$ cat src/rtl/aes_pkg.sv
// Shared AES-128 definitions: controller state encoding, round/key sizing and the Rcon table.
// Used by the round controller and by key_expansion in the parent core.
package aes_pkg;

    localparam int AES_NUM_ROUNDS = 10;
    localparam int AES_ROUND_W    = 4;
    localparam int AES_KEY_W      = 128;

    typedef enum logic [2:0] {
        ST_IDLE  = 3'd0,
        ST_LOAD  = 3'd1,
        ST_ROUND = 3'd2,
        ST_FINAL = 3'd3,
        ST_DONE  = 3'd4
    } aes_ctrl_state_t;

    function automatic logic [7:0] aes_rcon(input logic [AES_ROUND_W-1:0] r);
        logic [7:0] v;
        v = 8'h00;
        case (r)
            4'd1:    v = 8'h01;
            4'd2:    v = 8'h02;
            4'd3:    v = 8'h04;
            4'd4:    v = 8'h08;
            4'd5:    v = 8'h10;
            4'd6:    v = 8'h20;
            4'd7:    v = 8'h40;
            4'd8:    v = 8'h80;
            4'd9:    v = 8'h1b;
            4'd10:   v = 8'h36;
            default: v = 8'h00;
        endcase
        return v;
    endfunction

endpackage

$ cat src/rtl/aes_round_ctrl.sv
// Iterative AES-128 sequencer: latches the key, steps round 0..10 and strobes the shared datapath.
// Latency: accept at T, out_valid at T+12; back-to-back accept in DONE gives one block per 12 cycles.
// Backpressure: holds DONE while out_ready=0; optional abort (AES_CTRL_ABORT_EN) returns to IDLE.
module aes_round_ctrl
    import aes_pkg::*;
#(
    parameter int NUM_ROUNDS = AES_NUM_ROUNDS,
    parameter int ROUND_W    = AES_ROUND_W
) (
    input  logic                 clk,
    input  logic                 rst,
    input  logic                 in_valid,
    output logic                 in_ready,
    input  logic [AES_KEY_W-1:0] in_key,
    output logic [AES_KEY_W-1:0] key_q,
    output logic [ROUND_W-1:0]   round,
    output logic                 pt_capture,
    output logic                 st_load,
    output logic                 st_en,
    output logic                 last_round,
    output logic                 out_valid,
    input  logic                 out_ready,
    output logic                 busy,
    input  logic                 abort
);

`ifdef AES_CTRL_ABORT_EN
    localparam logic ABORT_EN = 1'b1;
`else
    localparam logic ABORT_EN = 1'b0;
`endif

    aes_ctrl_state_t      r_state;
    logic [AES_KEY_W-1:0] r_key;
    logic [ROUND_W-1:0]   r_round;
    logic                 r_st_load;
    logic                 r_st_en;
    logic                 r_last;
    logic                 r_out_valid;
    logic                 r_busy;

    logic w_abort;
    logic w_in_ready;
    logic w_accept;

    assign w_abort    = abort & ABORT_EN & (r_state != ST_IDLE);
    // DONE may accept the next block in the same cycle its result is consumed.
    assign w_in_ready = ~rst & ~w_abort &
                        ((r_state == ST_IDLE) | ((r_state == ST_DONE) & out_ready));
    assign w_accept   = in_valid & w_in_ready;

    always_ff @(posedge clk) begin
        if (rst) begin
            r_state     <= ST_IDLE;
            r_key       <= '0;
            r_round     <= '0;
            r_st_load   <= 1'b0;
            r_st_en     <= 1'b0;
            r_last      <= 1'b0;
            r_out_valid <= 1'b0;
            r_busy      <= 1'b0;
        end else begin
            r_st_load   <= 1'b0;
            r_st_en     <= 1'b0;
            r_last      <= 1'b0;
            r_out_valid <= 1'b0;
            r_busy      <= 1'b1;
            if (w_abort) begin
                r_state <= ST_IDLE;
                r_round <= '0;
                r_busy  <= 1'b0;
            end else begin
                case (r_state)
                    ST_IDLE: begin
                        if (w_accept) begin
                            r_key     <= in_key;
                            r_state   <= ST_LOAD;
                            r_round   <= '0;
                            r_st_load <= 1'b1;
                        end else begin
                            r_busy <= 1'b0;
                        end
                    end
                    ST_LOAD: begin
                        r_state <= ST_ROUND;
                        r_round <= ROUND_W'(1);
                        r_st_en <= 1'b1;
                    end
                    ST_ROUND: begin
                        r_st_en <= 1'b1;
                        if (r_round == ROUND_W'(NUM_ROUNDS - 1)) begin
                            r_state <= ST_FINAL;
                            r_round <= ROUND_W'(NUM_ROUNDS);
                            r_last  <= 1'b1;
                        end else begin
                            r_round <= r_round + ROUND_W'(1);
                        end
                    end
                    ST_FINAL: begin
                        r_state     <= ST_DONE;
                        r_out_valid <= 1'b1;
                    end
                    ST_DONE: begin
                        if (w_accept) begin
                            r_key     <= in_key;
                            r_state   <= ST_LOAD;
                            r_round   <= '0;
                            r_st_load <= 1'b1;
                        end else if (out_ready) begin
                            r_state <= ST_IDLE;
                            r_round <= '0;
                            r_busy  <= 1'b0;
                        end else begin
                            r_out_valid <= 1'b1;
                        end
                    end
                    default: begin
                        r_state <= ST_IDLE;
                        r_round <= '0;
                        r_busy  <= 1'b0;
                    end
                endcase
            end
        end
    end

    assign in_ready   = w_in_ready;
    assign pt_capture = w_accept;
    assign key_q      = r_key;
    assign round      = r_round;
    assign st_load    = r_st_load & ~w_abort;
    assign st_en      = r_st_en & ~w_abort;
    assign last_round = r_last & ~w_abort;
    assign out_valid  = r_out_valid & ~w_abort;
    assign busy       = r_busy;

endmodule

$ cat config.mk
export PLATFORM = ihp-sg13g2
export DESIGN_NAME = aes_round_ctrl
export DESIGN_NICKNAME = d
export VERILOG_FILES = /design/src/rtl/aes_pkg.sv /design/src/rtl/aes_round_ctrl.sv
export SDC_FILE = /design/constraint.sdc
export NUM_CORES = 1
export LEC_CHECK = 0
export BUFFER_PORTS_ARGS = -buffer_cell sg13g2_buf_1
export CORE_MARGIN = 20
export CORE_UTILIZATION = 50
export DETAILED_ROUTE_END_ITERATION = 10
export GPL_ROUTABILITY_DRIVEN = 1
export GPL_TIMING_DRIVEN = 0
export HOLD_SLACK_MARGIN = 0.06
export PLACE_DENSITY_LB_ADDON = 0.1
export SYNTH_ARGS = -nofsm -noshare
export SYNTH_HDL_FRONTEND = slang
export SYNTH_SLANG_ARGS = --single-unit
$ cat constraint.sdc
create_clock -name clk -period 1.35 [get_ports clk]
set_clock_uncertainty 0.15 [all_clocks]
set_input_delay 0.2025 -clock clk [delete_from_list [all_inputs] [get_ports clk]]
set_output_delay 0.2025 -clock clk [all_outputs]
set_load 0.01 [all_outputs]
# Word-level counts from Yosys, hierarchy flattened
# Cells that the tools add are included.
dict set report totals {
  reg_bits 140
  input_bits 133
  output_inout_bits 139
}
dict set report op_classes {
  addsub 1
  n_eq_ne 8
  mux 18
  bitwise 8
  reduce_logical 9
}
# operator count
set op_table {}
lappend op_table {{4-bit one-hot mux with 5 select lines} 1}
lappend op_table {{4-bit 2-to-1 mux} 4}
lappend op_table {{3-bit one-hot mux with 5 select lines} 1}
lappend op_table {{3-bit 2-to-1 mux} 4}
lappend op_table {{2-bit OR reduction} 4}
lappend op_table {{3-bit by 2-bit == test with 1-bit output, second input constant} 2}
lappend op_table {{1-bit 2-to-1 mux} 6}
lappend op_table {{3-bit AND reduction} 2}
lappend op_table {{4-bit by 1-bit adder with 4-bit output, second input constant} 1}
lappend op_table {{4-bit == test, second input constant} 1}
lappend op_table {{2-bit != test, second input constant} 2}
lappend op_table {{1-bit NOT} 4}
lappend op_table {{1-bit bitwise AND} 3}
lappend op_table {{3-bit by 1-bit == test with 1-bit output, second input constant} 1}
lappend op_table {{3-bit == test, second input constant} 1}
lappend op_table {{3-bit logical NOT} 1}
lappend op_table {{3-bit != test, second input constant} 1}
lappend op_table {{1-bit one-hot mux with 3 select lines} 1}
lappend op_table {{3-bit OR reduction} 1}
lappend op_table {{1-bit one-hot mux with 2 select lines} 1}
lappend op_table {{2-bit AND reduction} 1}
lappend op_table {{1-bit OR} 1}

# Depth between registers and ports, before layout
dict set report depth {
  word_depth 7
  depth_mapped 8
  ltp_nobuf 4
}

# Worst setup path after synthesis
# OpenSTA, ideal clock, no wires.
dict set report synth_timing {
  path_type {flip-flop to output port}
  start {register r_state[1]}
  end {output pt_capture}
  arrival_time_ns 0.912
  required_time_ns 0.998
  setup_slack_ns 0.086
  path_stages_with_launch 9
  n_path_buf 4
  path_cell_list {dfrbpq_1 > buf_8 > or2_2 > nor3_2 > nand2_2 > buf_8 > buf_16 > buf_16 > inv_1}
}
dict set report synth_between {
  elab_chain_len 5
  elab_cells_between_ends 6
}
# element line
set synth_lines {}
lappend synth_lines {{start, declared} aes_round_ctrl.sv:33} ;# aes_ctrl_state_t r_state;
lappend synth_lines {{start signal, assigned} aes_round_ctrl.sv:54} ;# r_state <= ST_IDLE;
lappend synth_lines {{start signal, assigned} aes_round_ctrl.sv:69} ;# r_state <= ST_IDLE;
lappend synth_lines {{start signal, assigned} aes_round_ctrl.sv:77} ;# r_state <= ST_LOAD;
lappend synth_lines {{3-bit == test} aes_round_ctrl.sv:49} ;# ((r_state == ST_IDLE) | ((r_state == ST_DONE) & out_ready));
lappend synth_lines {{1-bit bitwise AND} aes_round_ctrl.sv:49}
lappend synth_lines {{1-bit OR (*)} aes_round_ctrl.sv:49}
lappend synth_lines {{1-bit bitwise AND (*)} aes_round_ctrl.sv:48} ;# assign w_in_ready = ~rst & ~w_abort &
lappend synth_lines {{via in_ready} aes_round_ctrl.sv:13} ;# output logic in_ready,
lappend synth_lines {{1-bit bitwise AND (*)} aes_round_ctrl.sv:50} ;# assign w_accept = in_valid & w_in_ready;
lappend synth_lines {{end, declared} aes_round_ctrl.sv:17} ;# output logic pt_capture,
# The timed path passes the listed nets; every way through them passes the cells marked *.

# Worst setup path after layout
dict set report layout_timing {
  start {register r_state[1]}
  end {output pt_capture}
}
dict set report layout_between {
  elab_chain_len 5
  elab_cells_between_ends 6
}
# element line
set layout_lines {}
lappend layout_lines {{3-bit == test} aes_round_ctrl.sv:49}
lappend layout_lines {{1-bit bitwise AND} aes_round_ctrl.sv:49}
lappend layout_lines {{1-bit OR (*)} aes_round_ctrl.sv:49}
lappend layout_lines {{1-bit bitwise AND (*)} aes_round_ctrl.sv:48}
lappend layout_lines {{1-bit bitwise AND (*)} aes_round_ctrl.sv:50}
# Mark *: on every way between the ends. The rest lies on a longest branch, timed or not.

==> flow_summary.yaml <==
clock_network:
  clk_latency_ps: 360
  htreeDepth: 5
  path_clk_slew_ps: 30
  cts_inserted_buffers: 49
  clock-root-buffer: "buf_8"
  tritoncts: "built"
  cts.path.max_buffers: 3
  cts.sinks: 140
timing:
  tightestPinTransition_ps: 206
  fin_crit_sh: 1.26
  final-max-slew-violation-count: 0
  relSlewSlack: 0.918
  fanout_violations: 1
  timing_limited_maximum_frequency_mhz: 589
  finalCriticalPeriod_ps: 1700
  grt_setup_unrepaired: "true"
  timing.final.setup_violations: 101
  setup_slack_ps: -349
  hold_violation_count_in_the_final_report: 0
synth:
  synth-warning-count: 1
  post_synth_num_cell_types: 30
  synthesis.area_sq_um: 11600
  synth-compound-area-share: 0.0108
  register_bit_total_from_synthesis: 140
  postSynthCellCount: 481
  synth_sequential_area_ratio: 0.593
  synthesis.area_per_instance_sq_um: 24.0
  synth_simple_gate_area_share: 0.125
  post_synth_xor_area_fraction: 0.00251
  synth.mux.area_fraction: 0.201
  synth_comb_area_leader: "multiplexers"
placed_design:
  place.detailed.hpwl_um: 21500
  io_buffer_count: 270
  finalWeightedCongestion: 0.608
  placed_area_sq_um: 14700
  placement.setup.worst_slack_ps: -879
floorplan:
  num_tap_cells: 0
  row_count: 39
  design.core.area_sq_um: 22400
  floorplan.initialDensity: 0.517
  io_pins: 272
  dieWidth_um: 192
  die_area_sq_um: 36900
  die_y_um: 192
setup_path:
  setup.worst_path.end_class: "output pin"
  critical_path_at_ps: 1350
  critical_path.max_fanout: 7
  criticalPathCategory: "reg2out"
  critical_path_source_type: "flip-flop"
  critPathRequiredTime_ps: 1000
global_route:
  grt_first_pass_wirelength_um: 48100
  grt_overflow: 0
  track_usage: 0.118
  maximum_number_of_pins_on_one_net_before_global_route_repair: 17
  antenna_found_initial: 0
  number_of_global_route_vias_before_repair: 6070
power:
  tot_pwr_w: 0.0154
  power.static_leakage_nw: 416
  power.density_cell_area_nw_per_um2: 806
  vdd.ir_drop.worst_mv: 6.59
min_path:
  worst_hold_path_type: "in2reg"
drt:
  antenna_violating_nets_left: 0
  wire_per_inst_um: 28.7
  drt-initial-drc-count: 328
  first_pass_iters: 4
  drt-total-wl_um: 32400
  drt_drc_violations_left: 0
  detail_route.vias_per_cell: 5.01
  vias: 5661
run_status:
  failed_checks: "max-fanout violations, negative setup slack"
  outcome: "finished, violations left"
layout:
  final_cell_area_sq_um: 19100
  syn_to_final_growth_pct: 65.5
  post_route_cells_drive_above_1_share: 0.0885
  multi_input_comb_area_sq_um: 3940
  final_cell_mix: "buf_1, tiehi, dfrbpq_1, nor2b_1, dlygate4sd3_1"
  filler_cell_count: 660
  insertedDiodeCount: 0
  most_common_library_cell_in_the_layout_ignoring_fill_and_taps: "buf_1"
  finalNetCount: 1253
  regArea_sq_um: 6860
job:
  maxCapViolations: 0
==> sequential cells by signal, summed over array words and instances, names as in the netlist <==
signal       flops
key_q          128
round            4
r_state          3
busy             1
r_last           1
r_out_valid      1
r_st_en          1
r_st_load        1
==> where the power goes <==
part | internal [W] | switching [W] | total (W)
Combinational | 0.00208 | 0.00129 | 0.00337
Sequential | 0.00674 | 0.000274 | 0.00702
Clock | 0.00353 | 0.00150 | 0.00504
Total | 0.0124 | 0.00307 | 0.0154
==> Yosys cell counts <==
master,instances,share of area
nor3_2,2,0.0028
mux2_1,128,0.20
a21oi_1,3,0.0024
buf_2,1,0.00078
dfrbpq_1,140,0.59
o21ai_1,3,0.0024
tiehi,1,0.00063
buf_4,4,0.0050
a21o_1,1,0.0011
xor2_1,1,0.0013
buf_16,11,0.043
nor4_1,1,0.00094
nand3_1,2,0.0016
xnor2_1,1,0.0013
nand2_2,1,0.00094
a221oi_1,1,0.0013
buf_8,3,0.0061
or3_1,1,0.0011
inv_1,6,0.0028
and2_1,2,0.0016
nand4_1,1,0.00094
buf_1,15,0.0094
nand2b_1,3,0.0024
nor3_1,2,0.0016
nor2b_1,131,0.10
or2_2,1,0.00094
a22oi_1,4,0.0038
and3_1,1,0.0011
nor2_1,8,0.0050
nand2_1,2,0.0013
==> kinds of logic (layout without fill, tap and decap cells) <==
group	Yosys count	after routing
compound gates	12	12
other cells	1	140
simple gates	158	158
flops	140	140
xor+xnor	2	2
buf+inv	40	550
mux	128	128
==> final timing paths <==
| path | startpoint | endpoint | slack (ps) | cells past startpoint |
|---|---|---|---|---|
| setup / recovery | r_state[1] | pt_capture | -350 | 9 |
| hold / removal | out_ready | busy | 100 | 5 |
| setup reg to reg | r_state[1] | key_q[121] | -300 | 12 |
| hold reg to reg | round[3] | round[3] | 210 | 2 |
==> cell type report <==
class,instances,share of cell area
plain buffers,31,0.0357
multi-input cells,300,0.206
flip-flops and latches,140,0.359
clock buffers,49,0.0786
clock inverters,12,0.00341
inverters,6,0.00237
repair buffers,452,0.263
tie cells,140,0.0531
==> per-stage QoR <==
| stage | hold slack (ps) | TNS, ps | util | cells |
|---|---|---|---|---|
| 6_report | 104 | -23070 | 0.856 | 1130 |
| 3_5_place_dp | 192 | -73190 | 0.659 | 919 |
| 5_1_grt | 114 | -28600 | 0.856 | 1130 |
| 2_1_floorplan | 173 | 0 | - | 620 |
| 3_3_place_gp | 171 | -4230 | 0.650 | 890 |
| 4_1_cts | 62.3 | -27070 | 0.853 | 1131 |
==> what timing repair did <==
item / in CTS / in global routing
setup endpoints to repair: 123 / 126
endpoints found under the hold margin: 131 / 0
resized for setup: 68 / 24
setup buffers: 21 / 9
pin swaps: 3 / 3
hold buffers: 131 / 0
==> critical path, cell delays in order, from the launching register on <==
cell	delay, ps
dfrbpq_2	210
or2_2	150
nor3_2	120
nand2_2	120
buf_16	100
buf_16	70
buf_16	70
buf_16	70
inv_8	20
buf_8	60
==> layer usage <==
| metal | wire [um] | global-route usage |
|---|---|---|
| Metal4 | 910 | 0.00465 |
| Metal2 | 19000 | 0.330 |
| Metal5 | 0 | 0 |
| Metal3 | 12500 | 0.159 |
No activity file was read; power rests on OpenSTA's default activity.
